This design was run with a modified .lib file in place of the original IHP SG13G2 PDK's. Gate delays, capacitances and power were changed (see the excerpt below), so these are not the results of the original IHP SG13G2. The PDK's .lef, .gds and wire RC files are unchanged.

`src/rtl/core_csrs_pkg.sv`:
```
// Shared CSR addresses, bit positions and interrupt cause codes for the
// machine-mode CSR file.
package core_csrs_pkg;

  localparam logic [11:0] CSR_ADDR_MVENDORID     = 12'hF11;
  localparam logic [11:0] CSR_ADDR_MARCHID       = 12'hF12;
  localparam logic [11:0] CSR_ADDR_MIMPID        = 12'hF13;
  localparam logic [11:0] CSR_ADDR_MHARTID       = 12'hF14;
  localparam logic [11:0] CSR_ADDR_MSTATUS       = 12'h300;
  localparam logic [11:0] CSR_ADDR_MISA          = 12'h301;
  localparam logic [11:0] CSR_ADDR_MIE           = 12'h304;
  localparam logic [11:0] CSR_ADDR_MTVEC         = 12'h305;
  localparam logic [11:0] CSR_ADDR_MCOUNTINHIBIT = 12'h320;
  localparam logic [11:0] CSR_ADDR_MSCRATCH      = 12'h340;
  localparam logic [11:0] CSR_ADDR_MEPC          = 12'h341;
  localparam logic [11:0] CSR_ADDR_MCAUSE        = 12'h342;
  localparam logic [11:0] CSR_ADDR_MTVAL         = 12'h343;
  localparam logic [11:0] CSR_ADDR_MIP           = 12'h344;
  localparam logic [11:0] CSR_ADDR_MCYCLE        = 12'hB00;
  localparam logic [11:0] CSR_ADDR_MINSTRET      = 12'hB02;

  localparam int unsigned MSTATUS_MIE  = 3;
  localparam int unsigned MSTATUS_MPIE = 7;
  localparam int unsigned MIE_MSIE     = 3;
  localparam int unsigned MIE_MTIE     = 7;
  localparam int unsigned MIE_MEIE     = 11;

  localparam logic [6:0] INT_CAUSE_MEI = 7'd11;
  localparam logic [6:0] INT_CAUSE_MSI = 7'd3;
  localparam logic [6:0] INT_CAUSE_MTI = 7'd7;

  localparam int unsigned CSR_COUNT_CY = 0;
  localparam int unsigned CSR_COUNT_IR = 2;

  typedef enum logic [1:0] {
    CSR_OP_NONE,
    CSR_OP_WR,
    CSR_OP_SET,
    CSR_OP_CLR
  } csr_op_e;

  function automatic csr_op_e csr_op(input logic wr, input logic set, input logic clr);
    if (wr)       return CSR_OP_WR;
    else if (set) return CSR_OP_SET;
    else if (clr) return CSR_OP_CLR;
    else          return CSR_OP_NONE;
  endfunction

endpackage

```
`src/rtl/core_csrs_counter.sv`:
```
// Free-running counter with inhibit, increment enable and a write port that
// overrides the increment in the same cycle.
module core_csr_counter #(
  parameter int unsigned W = 64
) (
  input  logic         g_clk,
  input  logic         g_resetn,
  input  logic         i_inhibit,
  input  logic         i_inc,
  input  logic         i_wr,
  input  logic [W-1:0] i_wdata,
  output logic [W-1:0] o_value
);

  logic [W-1:0] r_count;

  always_ff @(posedge g_clk) begin
    if (!g_resetn)                r_count <= '0;
    else if (i_wr)                r_count <= i_wdata;
    else if (i_inc && !i_inhibit) r_count <= r_count + W'(1);
  end

  assign o_value = r_count;

endmodule

```
`src/rtl/core_csrs.sv`:
```
// Machine-mode CSR file: CSR access port, trap/MRET state, counters and
// interrupt request generation for the writeback stage.
module core_csrs
  import core_csrs_pkg::*;
#(
  parameter int unsigned     XLEN        = 64,
  parameter logic [XLEN-1:0] MTVEC_RESET = 64'h0000_0000_8000_0000,
  parameter logic [XLEN-1:0] MISA_VALUE  = 64'h8000_0000_0000_0100,
  parameter logic [XLEN-1:0] MHARTID     = '0
) (
  input  logic            g_clk,
  input  logic            g_resetn,
  input  logic            csr_en,
  input  logic            csr_wr,
  input  logic            csr_wr_set,
  input  logic            csr_wr_clr,
  input  logic [11:0]     csr_addr,
  input  logic [XLEN-1:0] csr_wdata,
  output logic [XLEN-1:0] csr_rdata,
  output logic            csr_error,
  output logic [XLEN-1:0] mtvec_base,
  input  logic            trap_cpu,
  input  logic            trap_int,
  input  logic [6:0]      trap_cause,
  input  logic [XLEN-1:0] trap_mtval,
  input  logic [XLEN-1:0] trap_pc,
  input  logic            exec_mret,
  input  logic            instr_ret,
  output logic [XLEN-1:0] mepc_out,
  input  logic            irq_ext,
  input  logic            irq_sw,
  input  logic            irq_ti,
  output logic            int_pending,
  output logic [6:0]      int_cause,
  output logic [XLEN-1:0] int_tvec
);

  localparam logic [XLEN-1:0] MIE_MASK = XLEN'((1 << MIE_MEIE) | (1 << MIE_MTIE) | (1 << MIE_MSIE));
  localparam logic [XLEN-1:0] MCI_MASK = XLEN'((1 << CSR_COUNT_CY) | (1 << CSR_COUNT_IR));

  logic            r_mstatus_mie;
  logic            r_mstatus_mpie;
  logic [XLEN-1:0] r_mie;
  logic [XLEN-1:0] r_mtvec;
  logic [XLEN-1:0] r_mscratch;
  logic [XLEN-1:0] r_mepc;
  logic [XLEN-1:0] r_mcause;
  logic [XLEN-1:0] r_mtval;
  logic [XLEN-1:0] r_mcountinhibit;

  logic [XLEN-1:0] w_mcycle;
  logic [XLEN-1:0] w_minstret;
  logic [XLEN-1:0] w_mstatus;
  logic [XLEN-1:0] w_mip;
  logic [XLEN-1:0] w_rdata;
  logic [XLEN-1:0] w_wval;
  logic [XLEN-1:0] w_base;
  logic            w_mapped;
  logic            w_err;
  logic            w_wen;
  logic            w_trap;
  logic [2:0]      w_pend;
  logic [6:0]      w_int_cause;
  csr_op_e         w_op;

  always_comb begin
    w_mstatus               = '0;
    w_mstatus[MSTATUS_MIE]  = r_mstatus_mie;
    w_mstatus[MSTATUS_MPIE] = r_mstatus_mpie;
    w_mip                   = '0;
    w_mip[MIE_MEIE]         = irq_ext;
    w_mip[MIE_MTIE]         = irq_ti;
    w_mip[MIE_MSIE]         = irq_sw;
  end

  always_comb begin
    w_rdata  = '0;
    w_mapped = 1'b1;
    case (csr_addr)
      CSR_ADDR_MVENDORID,
      CSR_ADDR_MARCHID,
      CSR_ADDR_MIMPID:        w_rdata = '0;
      CSR_ADDR_MHARTID:       w_rdata = MHARTID;
      CSR_ADDR_MISA:          w_rdata = MISA_VALUE;
      CSR_ADDR_MSTATUS:       w_rdata = w_mstatus;
      CSR_ADDR_MIE:           w_rdata = r_mie;
      CSR_ADDR_MTVEC:         w_rdata = r_mtvec;
      CSR_ADDR_MCOUNTINHIBIT: w_rdata = r_mcountinhibit;
      CSR_ADDR_MSCRATCH:      w_rdata = r_mscratch;
      CSR_ADDR_MEPC:          w_rdata = r_mepc;
      CSR_ADDR_MCAUSE:        w_rdata = r_mcause;
      CSR_ADDR_MTVAL:         w_rdata = r_mtval;
      CSR_ADDR_MIP:           w_rdata = w_mip;
      CSR_ADDR_MCYCLE:        w_rdata = w_mcycle;
      CSR_ADDR_MINSTRET:      w_rdata = w_minstret;
      default:                w_mapped = 1'b0;
    endcase
  end

  // misa is read-only even though it sits in the read/write address range.
  always_comb begin
    w_op  = csr_op(csr_wr, csr_wr_set, csr_wr_clr);
    w_err = csr_en && (!w_mapped || ((w_op != CSR_OP_NONE) &&
            ((csr_addr[11:10] == 2'b11) || (csr_addr == CSR_ADDR_MISA))));
    w_wen = csr_en && (w_op != CSR_OP_NONE) && !w_err;
    case (w_op)
      CSR_OP_SET: w_wval = w_rdata | csr_wdata;
      CSR_OP_CLR: w_wval = w_rdata & ~csr_wdata;
      default:    w_wval = csr_wdata;
    endcase
  end

  assign w_trap = trap_cpu | trap_int;

  // Trap beats MRET beats CSR write on the registers they share.
  always_ff @(posedge g_clk) begin
    if (!g_resetn) begin
      r_mstatus_mie  <= 1'b0;
      r_mstatus_mpie <= 1'b0;
      r_mepc         <= '0;
      r_mcause       <= '0;
      r_mtval        <= '0;
    end else if (w_trap) begin
      r_mepc         <= trap_pc & ~XLEN'(3);
      r_mcause       <= {trap_int, {(XLEN-8){1'b0}}, trap_cause};
      r_mtval        <= trap_mtval;
      r_mstatus_mpie <= r_mstatus_mie;
      r_mstatus_mie  <= 1'b0;
    end else begin
      if (w_wen && csr_addr == CSR_ADDR_MEPC)   r_mepc   <= w_wval & ~XLEN'(3);
      if (w_wen && csr_addr == CSR_ADDR_MCAUSE) r_mcause <= w_wval;
      if (w_wen && csr_addr == CSR_ADDR_MTVAL)  r_mtval  <= w_wval;
      if (exec_mret) begin
        r_mstatus_mie  <= r_mstatus_mpie;
        r_mstatus_mpie <= 1'b1;
      end else if (w_wen && csr_addr == CSR_ADDR_MSTATUS) begin
        r_mstatus_mie  <= w_wval[MSTATUS_MIE];
        r_mstatus_mpie <= w_wval[MSTATUS_MPIE];
      end
    end
  end

  always_ff @(posedge g_clk) begin
    if (!g_resetn) begin
      r_mie           <= '0;
      r_mtvec         <= MTVEC_RESET;
      r_mscratch      <= '0;
      r_mcountinhibit <= '0;
    end else if (w_wen) begin
      case (csr_addr)
        CSR_ADDR_MIE:           r_mie           <= w_wval & MIE_MASK;
        CSR_ADDR_MTVEC:         r_mtvec         <= w_wval & ~XLEN'(2);
        CSR_ADDR_MSCRATCH:      r_mscratch      <= w_wval;
        CSR_ADDR_MCOUNTINHIBIT: r_mcountinhibit <= w_wval & MCI_MASK;
        default: ;
      endcase
    end
  end

  core_csr_counter #(.W(XLEN)) u_mcycle (
    .g_clk     (g_clk),
    .g_resetn  (g_resetn),
    .i_inhibit (r_mcountinhibit[CSR_COUNT_CY]),
    .i_inc     (1'b1),
    .i_wr      (w_wen && csr_addr == CSR_ADDR_MCYCLE),
    .i_wdata   (w_wval),
    .o_value   (w_mcycle)
  );

  core_csr_counter #(.W(XLEN)) u_minstret (
    .g_clk     (g_clk),
    .g_resetn  (g_resetn),
    .i_inhibit (r_mcountinhibit[CSR_COUNT_IR]),
    .i_inc     (instr_ret),
    .i_wr      (w_wen && csr_addr == CSR_ADDR_MINSTRET),
    .i_wdata   (w_wval),
    .o_value   (w_minstret)
  );

  always_comb begin
    w_pend = {r_mie[MIE_MEIE] & irq_ext, r_mie[MIE_MTIE] & irq_ti, r_mie[MIE_MSIE] & irq_sw};
    if (w_pend[2])      w_int_cause = INT_CAUSE_MEI;
    else if (w_pend[0]) w_int_cause = INT_CAUSE_MSI;
    else if (w_pend[1]) w_int_cause = INT_CAUSE_MTI;
    else                w_int_cause = '0;
  end

  assign w_base      = {r_mtvec[XLEN-1:2], 2'b00};
  assign mtvec_base  = w_base;
  assign int_pending = r_mstatus_mie && (|w_pend);
  assign int_cause   = w_int_cause;
  assign int_tvec    = w_base + (r_mtvec[0] ? (XLEN'(w_int_cause) << 2) : '0);
  assign csr_rdata   = w_rdata;
  assign csr_error   = w_err;
  assign mepc_out    = r_mepc;

endmodule

```
`config.mk`:
```
export PLATFORM = ihp-sg13g2
export DESIGN_NAME = core_csrs
export DESIGN_NICKNAME = d
export VERILOG_FILES = /design/src/rtl/core_csrs_pkg.sv /design/src/rtl/core_csrs_counter.sv /design/src/rtl/core_csrs.sv
export SDC_FILE = /design/constraint.sdc
export NUM_CORES = 1
export LEC_CHECK = 0
export BUFFER_PORTS_ARGS = -buffer_cell sg13g2_buf_2
export CAP_MARGIN = 10
export CORE_AREA = 20 20 400 403
export DETAILED_ROUTE_END_ITERATION = 10
export DIE_AREA = 0 0 420 423
export GPL_TIMING_DRIVEN = 0
export LIB_FILES = /design/modified/sg13g2_stdcell_typ_1p20V_25C.lib
export MAX_ROUTING_LAYER = Metal4
export SLEW_MARGIN = 20
export SYNTH_ARGS = -nofsm -noshare
export SYNTH_HDL_FRONTEND = slang
export SYNTH_SLANG_ARGS = --single-unit
```
`constraint.sdc`:
```
create_clock -name g_clk -period 2.6 [get_ports g_clk]
set_input_delay 0.39 -clock g_clk [delete_from_list [all_inputs] [get_ports g_clk]]
set_output_delay 0.39 -clock g_clk [all_outputs]
set_load 0.03 [all_outputs]
```
`ihp-sg13g2_excerpts/config.mk`:
```
# Some lines of ihp-sg13g2/config.mk
# A value set with ?= is a default, which the design's own settings replace.
export DONT_USE_CELLS += \
sg13g2_lgcp_1 \
sg13g2_sighold \
sg13g2_slgcp_1 \
sg13g2_dfrbp_2
export MIN_ROUTING_LAYER    ?= Metal2
export MAX_ROUTING_LAYER    ?= Metal5
```
`ihp-sg13g2_excerpts/tech.lef`:
```
# Some lines of ihp-sg13g2/lef/sg13g2_tech.lef
LAYER Metal2
  TYPE ROUTING ;
  DIRECTION VERTICAL ;
  PITCH 0.48 ;
  WIDTH 0.20 ;
END Metal2
LAYER Metal3
  TYPE ROUTING ;
  DIRECTION HORIZONTAL ;
  PITCH 0.42 ;
  WIDTH 0.20 ;
END Metal3
LAYER Metal4
  TYPE ROUTING ;
  DIRECTION VERTICAL ;
  PITCH 0.48 ;
  WIDTH 0.20 ;
END Metal4
LAYER Metal5
  TYPE ROUTING ;
  DIRECTION HORIZONTAL ;
  PITCH 0.42 ;
  WIDTH 0.20 ;
END Metal5
# Some lines of ihp-sg13g2/lef/sg13g2_stdcell.lef
SITE CoreSite
  CLASS CORE ;
  SIZE 0.48 BY 3.78 ;
END CoreSite
```
`ihp-sg13g2_excerpts/setRC.tcl`:
```
# Some lines of ihp-sg13g2/setRC.tcl
# kohm/um and pF/um, for estimates until the routed wires are extracted.
set_layer_rc -layer Metal2 -resistance 2.53519E-03 -capacitance 1.69121E-04
set_layer_rc -layer Metal3 -resistance 1.54329E-03 -capacitance 1.82832E-04
set_layer_rc -layer Metal4 -resistance 6.31424E-04 -capacitance 1.66454E-04
set_layer_rc -layer Metal5 -resistance 6.84051E-04 -capacitance 8.57431E-05
set_wire_rc -signal -resistance 2.07259E-03 -capacitance 1.73072E-04
set_wire_rc -clock -resistance 2.48603E-03 -capacitance 1.44812E-04
```
`ihp-sg13g2_excerpts/modified/cells.lib`:
```
/* modified .lib: these are not the original PDK's values */
/* An excerpt, not the whole library; the values are the modified ones that the flow read. Cells:
   for some kinds of gate, the type with the most total area after synthesis of the first run. Some
   cells of the worst setup path after synthesis of the first run are included. Some of that path's
   arcs have their delay table, with only the index points near the path's slews and loads. Further
   tables are examples, with their first few index points only. Other cells, attributes and tables
   are omitted. */
/* /design/modified/sg13g2_stdcell_typ_1p20V_25C.lib (modified) */
library (sg13g2_stdcell_typ_1p20V_25C) {
  delay_model : table_lookup;
  capacitive_load_unit (1,pf);
  leakage_power_unit : "1pW";
  time_unit : "1ns";
  voltage_unit : "1V";
  nom_voltage : 1.2;
  power_lut_template (POWER_7x7ds1) {
    variable_1 : input_transition_time;
    variable_2 : total_output_net_capacitance;
  }
  lu_table_template (TIMING_DELAY_7x7ds1) {
    variable_1 : input_net_transition;
    variable_2 : total_output_net_capacitance;
  }
  power_lut_template (passive_POWER_7x1ds1) {
    variable_1 : input_transition_time;
  }
  cell (sg13g2_a21oi_1) {
    area : 9.072;
    cell_leakage_power : 51.5147;
    pin (Y) {
      direction : "output";
      function : "!((A1*A2)+B1)";
      max_capacitance : 0.3;
      timing () {
        related_pin : "A1";
        timing_sense : negative_unate;
        timing_type : combinational;
        cell_rise (TIMING_DELAY_7x7ds1) {
          index_1 ("0.0186, 0.0966");
          index_2 ("0.001, 0.0234, 0.039");
          values ( \
            "0.0539467, 0.205508, 0.309046", \
            "0.083545, 0.242836, 0.346862" \
          );
        }
      }
    }
    pin (A1) {
      direction : "input";
      capacitance : 0.00298378;
    }
    pin (A2) {
      direction : "input";
      capacitance : 0.003019;
    }
    pin (B1) {
      direction : "input";
      capacitance : 0.00284951;
    }
  }
  cell (sg13g2_and2_1) {
    area : 9.072;
    cell_leakage_power : 101.831;
    pin (X) {
      direction : "output";
      function : "(A*B)";
      max_capacitance : 0.3;
      timing () {
        related_pin : "B";
        timing_sense : positive_unate;
        timing_type : combinational;
        cell_rise (TIMING_DELAY_7x7ds1) {
          index_1 ("0.0186, 0.0966, 0.174");
          index_2 ("0.001, 0.0234");
          values ( \
            "0.0921237, 0.181619", \
            "0.132317, 0.222838", \
            "0.159718, 0.251797" \
          );
        }
      }
    }
    pin (A) {
      direction : "input";
      capacitance : 0.00233916;
    }
    pin (B) {
      direction : "input";
      capacitance : 0.00233323;
    }
  }
  cell (sg13g2_and4_1) {
    area : 14.5152;
    pin (X) {
      direction : "output";
      function : "(A*B*C*D)";
      max_capacitance : 0.3;
      timing () {
        related_pin : "B";
        timing_sense : positive_unate;
        timing_type : combinational;
        cell_rise (TIMING_DELAY_7x7ds1) {
          index_1 ("0.0186, 0.0966, 0.174");
          index_2 ("0.001, 0.0234, 0.039");
          values ( \
            "0.165858, 0.274036, 0.332492", \
            "0.20416, 0.312709, 0.371778", \
            "0.234728, 0.345176, 0.404486" \
          );
        }
      }
    }
    pin (A) {
      direction : "input";
      capacitance : 0.00218019;
    }
    pin (B) {
      direction : "input";
      capacitance : 0.00229613;
    }
    pin (C) {
      direction : "input";
      capacitance : 0.00229189;
    }
    pin (D) {
      direction : "input";
      capacitance : 0.00229922;
    }
  }
  cell (sg13g2_buf_1) {
    area : 7.2576;
    cell_leakage_power : 90.4599;
    pin (X) {
      direction : "output";
      function : "A";
      max_capacitance : 0.3;
      internal_power () {
        related_pin : "A";
        rise_power (POWER_7x7ds1) {
          index_1 ("0.0186, 0.0966, 0.174");
          index_2 ("0.001, 0.0234, 0.039");
          values ( \
            "0.0078859, 0.0084517, 0.00843717", \
            "0.00751141, 0.00797517, 0.00808116", \
            "0.00756384, 0.00790405, 0.00791594" \
          );
        }
      }
    }
    pin (A) {
      direction : "input";
      capacitance : 0.00187861;
    }
  }
  cell (sg13g2_buf_2) {
    area : 9.072;
    pin (X) {
      direction : "output";
      function : "A";
      max_capacitance : 0.6;
      timing () {
        related_pin : "A";
        timing_sense : positive_unate;
        timing_type : combinational;
        cell_rise (TIMING_DELAY_7x7ds1) {
          index_1 ("0.0186, 0.0966");
          index_2 ("0.001, 0.0468, 0.078");
          values ( \
            "0.0487794, 0.109796, 0.147871", \
            "0.0813523, 0.143309, 0.181343" \
          );
        }
      }
    }
    pin (A) {
      direction : "input";
      capacitance : 0.00217399;
    }
  }
  cell (sg13g2_dfrbpq_1) {
    area : 48.9888;
    cell_leakage_power : 306.31;
    pin (Q) {
      direction : "output";
      function : "IQ";
      max_capacitance : 0.3;
      timing () {
        related_pin : "CLK";
        timing_sense : non_unate;
        timing_type : rising_edge;
        cell_rise (TIMING_DELAY_7x7ds1) {
          index_1 ("0.0186, 0.0966, 0.174");
          index_2 ("0.001, 0.0234, 0.039");
          values ( \
            "0.187574, 0.265867, 0.317846", \
            "0.23266, 0.311642, 0.363761", \
            "0.263462, 0.3423, 0.394405" \
          );
        }
      }
    }
    pin (CLK) {
      direction : "input";
      capacitance : 0.00315744;
      internal_power () {
        rise_power (passive_POWER_7x1ds1) {
          index_1 ("0.0186, 0.0966");
          values ( \
            "0.0125934, 0.012153" \
          );
        }
      }
    }
    pin (D) {
      direction : "input";
      capacitance : 0.00161837;
    }
    pin (RESET_B) {
      direction : "input";
      capacitance : 0.00579879;
    }
    ff (IQ,IQN) {
      clear : "RESET_B'";
      clocked_on : "CLK";
      next_state : "D";
    }
  }
  cell (sg13g2_inv_1) {
    area : 5.4432;
    cell_leakage_power : 29.6115;
    pin (Y) {
      direction : "output";
      function : "!(A)";
      max_capacitance : 0.3;
      timing () {
        related_pin : "A";
        timing_sense : negative_unate;
        timing_type : combinational;
        cell_rise (TIMING_DELAY_7x7ds1) {
          index_1 ("0.0186, 0.0966");
          index_2 ("0.001, 0.0234");
          values ( \
            "0.0306414, 0.126496", \
            "0.0593518, 0.189795" \
          );
        }
      }
    }
    pin (A) {
      direction : "input";
      capacitance : 0.00338359;
    }
  }
  cell (sg13g2_mux2_1) {
    area : 18.144;
    cell_leakage_power : 199.535;
    pin (X) {
      direction : "output";
      function : "(!S*A0)+(S*A1)";
      max_capacitance : 0.3;
      timing () {
        related_pin : "A0";
        timing_sense : positive_unate;
        timing_type : combinational;
        cell_rise (TIMING_DELAY_7x7ds1) {
          index_1 ("0.0186, 0.0966, 0.174");
          index_2 ("0.001, 0.0234, 0.039");
          values ( \
            "0.0940926, 0.1782, 0.231068", \
            "0.136389, 0.220893, 0.273875", \
            "0.165171, 0.250739, 0.303891" \
          );
        }
      }
    }
    pin (A0) {
      direction : "input";
      capacitance : 0.00216883;
    }
    pin (A1) {
      direction : "input";
      capacitance : 0.00225;
    }
    pin (S) {
      direction : "input";
      capacitance : 0.00393924;
    }
  }
  cell (sg13g2_nand3_1) {
    area : 9.072;
    cell_leakage_power : 48.8235;
    pin (Y) {
      direction : "output";
      function : "!(A*B*C)";
      max_capacitance : 0.3;
    }
    pin (A) {
      direction : "input";
      capacitance : 0.00296616;
    }
    pin (B) {
      direction : "input";
      capacitance : 0.00309977;
    }
    pin (C) {
      direction : "input";
      capacitance : 0.00306855;
    }
  }
  cell (sg13g2_nand4_1) {
    area : 10.8864;
    pin (Y) {
      direction : "output";
      function : "!(A*B*C*D)";
      max_capacitance : 0.3;
      timing () {
        related_pin : "D";
        timing_sense : negative_unate;
        timing_type : combinational;
        cell_fall (TIMING_DELAY_7x7ds1) {
          index_1 ("0.0186, 0.0966");
          index_2 ("0.001, 0.0234");
          values ( \
            "0.0862746, 0.271326", \
            "0.113146, 0.301584" \
          );
        }
      }
    }
    pin (A) {
      direction : "input";
      capacitance : 0.00295716;
    }
    pin (B) {
      direction : "input";
      capacitance : 0.00310065;
    }
    pin (C) {
      direction : "input";
      capacitance : 0.00311994;
    }
    pin (D) {
      direction : "input";
      capacitance : 0.00308932;
    }
  }
  cell (sg13g2_nor2_1) {
    area : 7.2576;
    cell_leakage_power : 49.7541;
    pin (Y) {
      direction : "output";
      function : "!(A+B)";
      max_capacitance : 0.3;
      timing () {
        related_pin : "A";
        timing_sense : negative_unate;
        timing_type : combinational;
        cell_rise (TIMING_DELAY_7x7ds1) {
          index_1 ("0.0186, 0.0966, 0.174");
          index_2 ("0.001, 0.0234");
          values ( \
            "0.049079, 0.202313", \
            "0.0767644, 0.238727", \
            "0.0918076, 0.270499" \
          );
        }
      }
    }
    pin (A) {
      direction : "input";
      capacitance : 0.00316231;
    }
    pin (B) {
      direction : "input";
      capacitance : 0.00303582;
    }
  }
  cell (sg13g2_o21ai_1) {
    area : 9.072;
    cell_leakage_power : 119.042;
    pin (Y) {
      direction : "output";
      function : "!((A1+A2)*B1)";
      max_capacitance : 0.3;
      timing () {
        related_pin : "A1";
        timing_sense : negative_unate;
        timing_type : combinational;
        cell_rise (TIMING_DELAY_7x7ds1) {
          index_1 ("0.0186, 0.0966");
          index_2 ("0.001, 0.0234, 0.039");
          values ( \
            "0.0668415, 0.223627, 0.330984", \
            "0.0953483, 0.256032, 0.363672" \
          );
        }
      }
      internal_power () {
        related_pin : "B1";
        rise_power (POWER_7x7ds1) {
          index_1 ("0.0186, 0.0966");
          index_2 ("0.001, 0.0234");
          values ( \
            "0.00203685, 0.00265452", \
            "0.00185239, 0.00237064" \
          );
        }
      }
    }
    pin (A1) {
      direction : "input";
      capacitance : 0.00377614;
    }
    pin (A2) {
      direction : "input";
      capacitance : 0.00374147;
    }
    pin (B1) {
      direction : "input";
      capacitance : 0.00359479;
    }
  }
  cell (sg13g2_or2_1) {
    area : 9.072;
    cell_leakage_power : 99.9586;
    pin (X) {
      direction : "output";
      function : "(A+B)";
      max_capacitance : 0.3;
      timing () {
        related_pin : "B";
        timing_sense : positive_unate;
        timing_type : combinational;
        cell_rise (TIMING_DELAY_7x7ds1) {
          index_1 ("0.0186, 0.0966, 0.174");
          index_2 ("0.001, 0.0234, 0.039");
          values ( \
            "0.0438402, 0.0989654, 0.135358", \
            "0.0725463, 0.128257, 0.164774", \
            "0.0905461, 0.146965, 0.183345" \
          );
        }
      }
    }
    pin (A) {
      direction : "input";
      capacitance : 0.00266625;
    }
    pin (B) {
      direction : "input";
      capacitance : 0.00248089;
    }
  }
  cell (sg13g2_tiehi) {
    area : 7.2576;
    cell_leakage_power : 54.0015;
    pin (L_HI) {
      direction : "output";
      function : "1";
    }
  }
  cell (sg13g2_xnor2_1) {
    area : 14.5152;
    cell_leakage_power : 114.913;
    pin (Y) {
      direction : "output";
      function : "!(A^B)";
      max_capacitance : 0.3;
      timing () {
        related_pin : "B";
        timing_sense : non_unate;
        timing_type : combinational;
        cell_rise (TIMING_DELAY_7x7ds1) {
          index_1 ("0.0966, 0.174");
          index_2 ("0.0234, 0.039");
          values ( \
            "0.218385, 0.309601", \
            "0.253002, 0.345197" \
          );
        }
      }
    }
    pin (A) {
      direction : "input";
      capacitance : 0.00567801;
    }
    pin (B) {
      direction : "input";
      capacitance : 0.00513919;
    }
  }
}
```
The following results are with the modified .lib, not the original.
== The excerpt's cells in the synthesized netlist of the first run ==
{| class="wikitable"
|+ Cells by type
! library cell !! count !! area (um^2)
|-
| dfrbpq_1 || 452 || 22142.9
|-
| o21ai_1 || 450 || 4082.4
|-
| buf_1 || 459 || 3331.2
|-
| nand3_1 || 360 || 3265.9
|-
| a21oi_1 || 321 || 2912.1
|-
| nand4_1 || 188 || 2046.6
|-
| xnor2_1 || 109 || 1582.2
|-
| buf_2 || 173 || 1569.5
|-
| and2_1 || 159 || 1442.4
|-
| nor2_1 || 163 || 1183.0
|-
| mux2_1 || 53 || 961.6
|-
| inv_1 || 62 || 337.5
|-
| and4_1 || 15 || 217.7
|-
| or2_1 || 15 || 136.1
|-
| tiehi || 1 || 7.3
|-
| other types (21) || 844 || 9282.3
|-
| total || 3824 || 54500.8
|}

== Worst setup path after synthesis of the first run, arc by arc ==
OpenSTA, ideal clock, no wires.

* Path type: input to output
* Input arrival: 0.3900 ns

{| class="wikitable"
|+ Arcs
! library cell !! pins !! edge in and out !! input slew (ns) !! fanout !! load (pF) !! cell delay (ns) !! output arrival (ns)
|-
| and2_1 || B->X || rise->rise || 0.0000 || 1 || 0.0022 || 0.0874 || 0.4774
|-
| buf_2 || A->X || rise->rise || 0.0313 || 6 || 0.0476 || 0.1162 || 0.5936
|-
| or2_1 || B->X || rise->rise || 0.0920 || 2 || 0.0056 || 0.0822 || 0.6758
|-
| and4_1 || D->X || rise->rise || 0.0298 || 2 || 0.0055 || 0.2086 || 0.8843
|-
| and4_1 || B->X || rise->rise || 0.0646 || 1 || 0.0022 || 0.1943 || 1.0786
|-
| buf_2 || A->X || rise->rise || 0.0486 || 6 || 0.0184 || 0.0846 || 1.1632
|-
| and3_1 || C->X || rise->rise || 0.0433 || 1 || 0.0022 || 0.1511 || 1.3143
|-
| buf_2 || A->X || rise->rise || 0.0388 || 9 || 0.0308 || 0.0971 || 1.4115
|-
| nand4_1 || D->Y || rise->fall || 0.0639 || 1 || 0.0051 || 0.1362 || 1.5477
|-
| xnor2_1 || B->Y || fall->rise || 0.1043 || 1 || 0.0300 || 0.2605 || 1.8082
|}

* Arrival time: 1.8082 ns
* Data required time: 2.2100 ns
* Setup slack: 0.4018 ns

The following results are with the modified .lib, not the original.
==> impl_metrics.yaml, run 1 <==
run_status:
  status: "finished with violations"
  violations: "fanout limit, setup timing"
placement:
  dp.final_hpwl_mm: 209
  portBuffers: 460
  place.gp.congestion: 0.755
  dp_slack_ns: -1.15
sta:
  period_needed_ns: 2.64
  layout_setup_ws_ns: -0.0397
  rsz0062_at_grt: "true"
  final-setup-viol-count: 38
  clock.fmax_mhz: 379
  whs_ns: 0.295
  fin_tns_setup_ns: -0.546
  drv_fanout: 1
  final-max-slew-violation-count: 0
  finalHoldViolations: 0
  fin_crit_sh: 1.02
  tightestPinTransition_ns: 0.573
  relSlewSlack: 0.771
  fin_worst_skew_ns: 0.0259
setup_path:
  timing.rr.end: "u_minstret.o_value[39]"
  required_ns: 2.72
  cp_slowest_cell: "buf_1"
  cpMostUsedCell: "buf_2"
  path_class: "primary input to flip-flop"
  critPathCaptureType: "flip-flop"
  startpoint_type: "primary input"
  reg2reg_from: "u_minstret.o_value[9]"
  arrival_ns: 2.76
  crit_cells: 18
  crit_family: "buffers and inverters"
  crit_chain: "buf_2, or4_1, buf_4, or3_1, buf_1, buf_2, buf_4, buf_2, buf_2, nor4_2, buf_2, buf_2, buf_2, buf_4, buf_2, buf_1, o21ai_1, a21oi_1"
  startpoint: "csr_addr[10]"
  slowest_delay_ns: 0.20
  rr_worst_depth: 14
  worst-path-buf-inv: 13
  r2r_slack_ns: 0.13
  path_max_fanout: 8
clocking:
  cts.sinks: 452
  numCtsBuffers: 74
  clk_path_buf_depth: 3
  tritoncts: "built"
  clock_latency_ns: 0.29
  root_buffer: "buf_16"
  clkTransAtPathRegs_ns: 0.02
  cts_max_level: 4
worst_hold_path:
  hold_end: "mepc_out[61]"
  worstHoldPathCells: 3
  hold_path.class: "primary input to flip-flop"
  hold_start: "trap_pc[61]"
pwr:
  switching_share: 0.167
  comb_power_share: 0.072
  p_seq_frac: 0.518
  internal_power_uw: 17700
  p_sw_uw: 3540
  power_frac_clock: 0.410
  power_leakage_uw: 4.43
  peakVddDrop_v: 0.0127
  powerDensity_mw_per_mm2: 304
detailed_routing:
  wl_mm: 254
  drtIter0Drc: 4570
  drc: 0
  wl_metal2_mm: 101
  num_vias: 36400
  wl_metal3_mm: 124
  wl_per_cell_um: 49.0
  dr.pass1.iters: 5
  wl_metal4_mm: 29.3
  routed_via_density: 7.02
  ant_nets: 0
synth:
  avgSynthCellArea_um2: 14.3
  synth_top_area_cell: "dfrbpq_1"
  synthTopCellsByArea: "dfrbpq_1, o21ai_1, buf_1"
  synth.top_cell.area_share: 0.406
  synth_warnings: 1
  yosysUniqueCellTypes: 36
  synthCells: 3824
  yosys_register_bits: 452
  netlist_area_mm2: 0.0545
  ys_seq_area_frac: 0.406
  ys.flop_type: "dfrbpq_1"
die:
  die_area_mm2: 0.178
  core_area_mm2: 0.144
  start_util: 0.380
  die_y_um: 423
  rows: 100
  io_pins: 489
  taps: 0
  dieWidth_um: 420
global_routing:
  grt_pass1_wl_mm: 333
  antenna_found_initial: 1
  grt_max_degree: 17
  grt_pass1_vias: 33000
  gr-total-overflow: 0
  grt_usage: 0.247
finish:
  final_common_cell: "buf_2"
  n_fill_cell: 8665
  multi_input_area_mm2: 0.0266
  insertedDiodeCount: 0
  ff_latch_area_mm2: 0.0222
  final_cell_mix: "buf_2, buf_1, tiehi"
  drive_above_1_share: 0.190
  finish.utilization: 0.487
  nets: 5403
  syn_to_final_growth_pct: 28.1
run:
  cap_violations: 0
cells by family after synthesis:
family,count (synthesis),synth area share
flops,452,0.406
mux,55,0.0190
buf+inv,732,0.108
compound gates,975,0.174
other cells,2,0.000266
xor+xnor,183,0.0487
simple gates,1425,0.243
worst min-delay path: stages:
cell and delay (ns):
buf_2 0.05, nand3_1 0.04, o21ai_1 0.04
flip-flops by register name, summed over array words and instances, names as in the netlist:
register / count
r_mtval: 64
r_mtvec: 63
r_mcause: 64
r_mcountinhibit: 2
r_mie: 3
mepc_out: 62
u_mcycle.o_value: 64
r_mstatus_mpie: 1
r_mstatus_mie: 1
u_minstret.o_value: 64
r_mscratch: 64
cells in the mapped netlist (30+ instances only):
cell        n
a21o_1     42
a21oi_1   321
a221oi_1   61
a22oi_1   101
and2_1    159
and3_1     48
buf_1     459
buf_2     173
dfrbpq_1  452
inv_1      62
mux2_1     53
nand2_1   236
nand2b_1   68
nand3_1   360
nand3b_1   30
nand4_1   188
nor2_1    163
nor2b_1    41
nor3_1     42
o21ai_1   450
xnor2_1   109
xor2_1     74
worst max path at each step:
stage,endpoint,slack [ns]
after floorplan,int_tvec[36],0.40
after global placement,int_tvec[45],-0.80
after detailed placement,r_mcause[12],-1.15
after CTS,int_tvec[57],0.0005
after global routing,int_tvec[60],-0.21
final,r_mscratch[53],-0.04
routing by layer:
| layer | up-vias | global-route usage | share of wire |
|---|---|---|---|
| Metal4 | 0 | 0.0198 | 0.12 |
| Metal3 | 3100 | 0.316 | 0.49 |
| Metal2 | 17500 | 0.388 | 0.40 |
| Metal5 | - | - | 0 |
| Metal1 | 15800 | - | - |
stage by stage:
stage          power (uW)  cells  area (um2)
3_5_place_dp        12500   5014       64000
4_1_cts             21000   5154       68900
6_report            21300   5185       69800
2_1_floorplan       11700   4283       57800
3_3_place_gp        12400   4743       62000
5_1_grt             21400   5185       69800
area by class of cell:
type                       instances  share of cell area
multi-input combinational       2638               0.381
sequential                       452               0.317
timing repair buffer             823               0.110
buffer                           667              0.0858
clock buffer                      81              0.0526
tie                              461              0.0479
inverter                          62             0.00483
clock inverter                     1            0.000156
power groups by stage:
stage	clock network, uW	logic (uW)	registers (uW)
after floorplan	0	638	11100
after global placement	0	1290	11100
after detailed placement	0	1400	11100
after CTS	8580	1430	11000
after global routing	8840	1590	11000
final	8710	1540	11000
what timing repair did:
item	4_1_cts	5_1_grt
hold endpoints to repair	0	0
endpoints found under the setup margin	496	259
pin swaps	35	36
resized for setup	197	137
hold buffers	0	0
setup buffers	58	34
Note: power is estimated with default switching activity, not from simulation.
==> run 2, diff against run 1 <==
Settings changed: CORE_AREA 20 20 400 403 to 20 20 336 339, DIE_AREA 0 0 420 423 to 0 0 356 359, PLACE_DENSITY set to 0.78, SKIP_CTS_REPAIR_TIMING set to 1.
The following results are with the modified .lib, not the original.
==> run 2 against run 1 <==
  * Global-route usage rose by 6.8 points
  * Power fell by 0.34%
  * Largest power group unchanged
  * Utilization rose by 21 points
  * The flow still finishes with violations (fanout limit, setup timing)
  * Register-to-register slack improved by 0.03 ns
==> impl_metrics.yaml, run 2 (synthesis gave the netlist of run 1 again) <==
run_status:
  status: "finished with violations"
  violations: "fanout limit, setup timing"
global_routing:
  grt_max_degree: 17
  gr-total-overflow: 0
  grt_pass1_vias: 32600
  antenna_found_initial: 1
  grt_usage: 0.315
  grt_pass1_wl_mm: 309
finish:
  finish.utilization: 0.700
  syn_to_final_growth_pct: 27.3
  final_common_cell: "buf_1"
  drive_above_1_share: 0.180
  design_area_mm2: 0.0694
  n_fill_cell: 4904
  final_cell_mix: "buf_1, buf_2, tiehi"
  insertedDiodeCount: 0
  nets: 5404
die:
  dieWidth_um: 356
  core_area_mm2: 0.0991
  die_y_um: 359
  io_pins: 489
  die_area_mm2: 0.128
  start_util: 0.550
  rows: 83
  taps: 0
clocking:
  numCtsBuffers: 74
  cts.sinks: 452
  clkTransAtPathRegs_ns: 0.02
  clk_path_buf_depth: 3
  clock_latency_ns: 0.28
  root_buffer: "buf_16"
  cts_max_level: 4
  tritoncts: "built"
detailed_routing:
  routed_via_density: 7.22
  wl_metal4_mm: 35.8
  drc: 0
  ant_nets: 0
  wl_per_cell_um: 45.5
  wl_metal2_mm: 83.7
  wl_mm: 236
  dr.pass1.iters: 9
  drtIter0Drc: 6021
  num_vias: 37400
  wl_metal3_mm: 117
worst_hold_path:
  worstHoldPathCells: 3
  hold_path.class: "primary input to flip-flop"
  hold_end: "r_mtval[63]"
  hold_start: "trap_mtval[63]"
setup_path:
  critPathCaptureType: "output pin"
  timing.rr.end: "u_mcycle.o_value[55]"
  arrival_ns: 2.33
  r2r_slack_ns: 0.16
  worst-path-buf-inv: 8
  path_class: "primary input to output pin"
  slowest_delay_ns: 0.26
  crit_family: "buffers and inverters"
  rr_worst_depth: 8
  reg2reg_from: "u_mcycle.o_value[6]"
  cpMostUsedCell: "buf_2"
  crit_chain: "buf_2, buf_8, buf_4, nor3_2, buf_1, buf_2, buf_1, buf_2, nand3_1, o21ai_1, nand3b_1, buf_2"
  path_max_fanout: 8
  cp_slowest_cell: "nand3_1"
  startpoint_type: "primary input"
  required_ns: 2.21
sta:
  layout_setup_ws_ns: -0.116
  drv_fanout: 1
  rsz0062_at_grt: "true"
  clock.fmax_mhz: 368
  relSlewSlack: 0.688
  finalHoldViolations: 0
  period_needed_ns: 2.72
  fin_worst_skew_ns: 0.00803
  tightestPinTransition_ns: 0.783
  fin_crit_sh: 1.04
  whs_ns: 0.293
  final-max-slew-violation-count: 0
  final-setup-viol-count: 41
placement:
  portBuffers: 460
  place.gp.congestion: 0.807
  dp.final_hpwl_mm: 190
  dp_slack_ns: -1.04
  dpl_cell_area_mm2: 0.0640
pwr:
  p_total_uw: 21200
  power_leakage_uw: 1.92
  peakVddDrop_v: 0.00846
  powerDensity_mw_per_mm2: 305
run:
  cap_violations: 0
==> run 2: cell types whose count changed in the layout (fill, tap and decap cells not counted), sizes merged <==
cell | previous run | this run
buf | 1571 | 1572
==> run 2: routing by layer <==
layer | part of all wire | GRT usage
Metal4 | 0.15 | 0.0282
Metal3 | 0.49 | 0.411
Metal5 | 0 | -
Metal2 | 0.35 | 0.479
==> run 2: how the worst max path moves through the flow <==
| stage | startpoint | endpoint | slack, ns | depth (start not counted) |
|---|---|---|---|---|
| 2_1_floorplan | irq_ext | int_tvec[36] | 0.40 | 10 |
| 3_3_place_gp | r_mtvec[22] | int_tvec[45] | -0.63 | 8 |
| 3_5_place_dp | csr_addr[1] | r_mscratch[25] | -1.04 | 16 |
| 4_1_cts | csr_addr[1] | csr_rdata[48] | -1.02 | 14 |
| 5_1_grt | r_mtvec[32] | mtvec_base[32] | -0.24 | 29 |
| 6_report | csr_addr[0] | csr_rdata[56] | -0.12 | 12 |
==> run 2: cell type report <==
cell class                      count  area (um2)  share of cell area
Timing Repair Buffer              822        7510               0.108
Inverter                           62         337             0.00486
Multi-Input combinational cell   2638       26600               0.383
Buffer                            669        5800              0.0836
Clock buffer                       81        3670              0.0529
Clock inverter                      1        10.9            0.000157
Tie cell                          461        3350              0.0482
Sequential cell                   452       22100               0.319
==> run 2: report_power, final <==
| group | switching [uW] | internal [uW] |
|---|---|---|
| combinational | 993 | 507 |
| clock | 2410 | 6260 |
| sequential | 83.9 | 10900 |
| total | 3490 | 17700 |
==> run 2: tightest hold or removal path: stages <==
cell,delay (ns)
buf_2,0.05
nand3_1,0.04
o21ai_1,0.04
==> run 2: stage by stage <==
step,setup TNS (ns),std cells
floorplan,0,4283
global placement,-15.22,4743
detailed placement,-269.36,5014
CTS,-156.80,5096
global route,-2.54,5186
finish,-1.19,5186
==> run 3, diff against run 2 <==
Settings changed: CORE_AREA 20 20 336 339 to 20 20 325 328, DIE_AREA 0 0 356 359 to 0 0 345 348, PLACE_DENSITY 0.78 to 0.83, TNS_END_PERCENT set to 1.
The following results are with the modified .lib, not the original.
==> run 3 against run 2 <==
  * The run ends with DRC, fanout limit, setup timing unresolved
  * Via count up 0.95%
  * First-iteration DRC count increased by 5.0%
  * Critical path depth up 1
  * Critical path type is now primary input to flip-flop
  * Largest cell class unchanged
==> impl_metrics.yaml, run 3 (synthesis gave the netlist of run 1 again) <==
sta:
  layout_setup_ws_ns: -0.122
  whs_ns: 0.275
  clock.fmax_mhz: 367
  relSlewSlack: 0.748
  fin_worst_skew_ns: 0.0264
  period_needed_ns: 2.72
  drv_fanout: 1
  fin_crit_sh: 1.05
  rsz0062_at_grt: "true"
  finalHoldViolations: 0
  final-max-slew-violation-count: 0
  final-setup-viol-count: 83
  tightestPinTransition_ns: 0.631
placement:
  dpl_cell_area_mm2: 0.0640
  portBuffers: 460
  dp_slack_ns: -1.09
  place.gp.congestion: 0.828
  dp.final_hpwl_mm: 190
run:
  cap_violations: 0
die:
  die_area_mm2: 0.120
  dieWidth_um: 345
  die_y_um: 348
  start_util: 0.591
  io_pins: 489
  core_area_mm2: 0.0922
  taps: 0
  rows: 80
setup_path:
  required_ns: 2.72
  worst-path-buf-inv: 7
  path_max_fanout: 8
  startpoint_type: "primary input"
  cp_slowest_cell: "a221oi_1"
  arrival_ns: 2.84
  slowest_delay_ns: 0.29
  crit_chain: "buf_1, nor2_1, nor2_1, buf_2, buf_2, buf_2, buf_1, buf_1, buf_2, nor2_1, a221oi_1, nor2_1, nor3_1"
  critPathCaptureType: "flip-flop"
  crit_family: "buffers and inverters"
  path_class: "primary input to flip-flop"
finish:
  nets: 5344
  design_area_mm2: 0.0689
  final_common_cell: "buf_2"
  final_cell_mix: "buf_2, buf_1, tiehi"
  insertedDiodeCount: 0
  syn_to_final_growth_pct: 26.5
  drive_above_1_share: 0.181
clocking:
  root_buffer: "buf_16"
  clk_path_buf_depth: 3
  numCtsBuffers: 74
  clock_latency_ns: 0.31
  cts_max_level: 4
  tritoncts: "built"
  cts.sinks: 452
  clkTransAtPathRegs_ns: 0.02
detailed_routing:
  drc: 45
  ant_nets: 0
  routed_via_density: 7.37
  wl_metal4_mm: 44.1
  wl_metal3_mm: 109
  num_vias: 37800
  wl_mm: 235
  dr.pass1.iters: 11
  wl_per_cell_um: 45.9
  wl_metal2_mm: 82.6
  drtIter0Drc: 6323
pwr:
  power_leakage_uw: 1.57
  peakVddDrop_v: 0.0105
  powerDensity_mw_per_mm2: 307
global_routing:
  gr-total-overflow: 0
  antenna_found_initial: 0
  grt_pass1_wl_mm: 314
  grt_max_degree: 17
  grt_pass1_vias: 33000
  grt_usage: 0.336
worst_hold_path:
  hold_path.class: "primary input to flip-flop"
run_status:
  status: "finished with violations"
  violations: "DRC, fanout limit, setup timing"
[run 3: cell types whose count changed in the layout (fill, tap and decap cells not counted), sizes merged]
| cell | delta |
|---|---|
| buf | -60 |
[run 3: final timing paths]
| kind | startpoint | end | slack (ns) | depth (start not counted) |
|---|---|---|---|---|
| max | csr_wr_clr | u_minstret.o_value[57] | -0.12 | 13 |
| min | trap_pc[61] | mepc_out[61] | 0.28 | 3 |
| max reg2reg | u_minstret.o_value[4] | u_minstret.o_value[59] | -0.03 | 14 |
| min reg2reg | r_mtval[22] | r_mtval[22] | 0.39 | 2 |
[run 3: metal layers]
layer   track usage  part of all wire
Metal2        0.518              0.35
Metal3        0.414              0.46
Metal4       0.0580              0.19
Metal5            -                 0
[run 3: cell type report]
type | instances | area (um2)
buffer | 670 | 5850
clock buffer | 81 | 3670
clock inverter | 1 | 10.9
fill | 4250 | 23200
inverter | 62 | 337
multi-input combinational | 2638 | 26600
sequential | 452 | 22100
tie | 461 | 3350
timing repair buffer | 761 | 6980
[run 3: tightest hold or removal path: stages]
cell	delay [ns]
buf_2	0.05
nand3_1	0.04
o21ai_1	0.04
[run 3: report_power, final]
group | total, uW | switching (uW) | internal (uW)
Clock | 8650 | 2390 | 6260
Sequential | 11000 | 79.1 | 10900
Combinational | 1500 | 991 | 512
Total | 21200 | 3460 | 17700
[run 3: metrics by stage]
step | power (uW) | instances | utilization | setup TNS, ns
global placement | 12300 | 4743 | 0.673 | -11.67
detailed placement | 12400 | 5014 | 0.694 | -276.52
CTS | 20900 | 5096 | 0.734 | -166.51
floorplan | 11700 | 4283 | - | 0
finish | 21200 | 5126 | 0.748 | -3.28
global route | 21300 | 5126 | 0.748 | -2.73
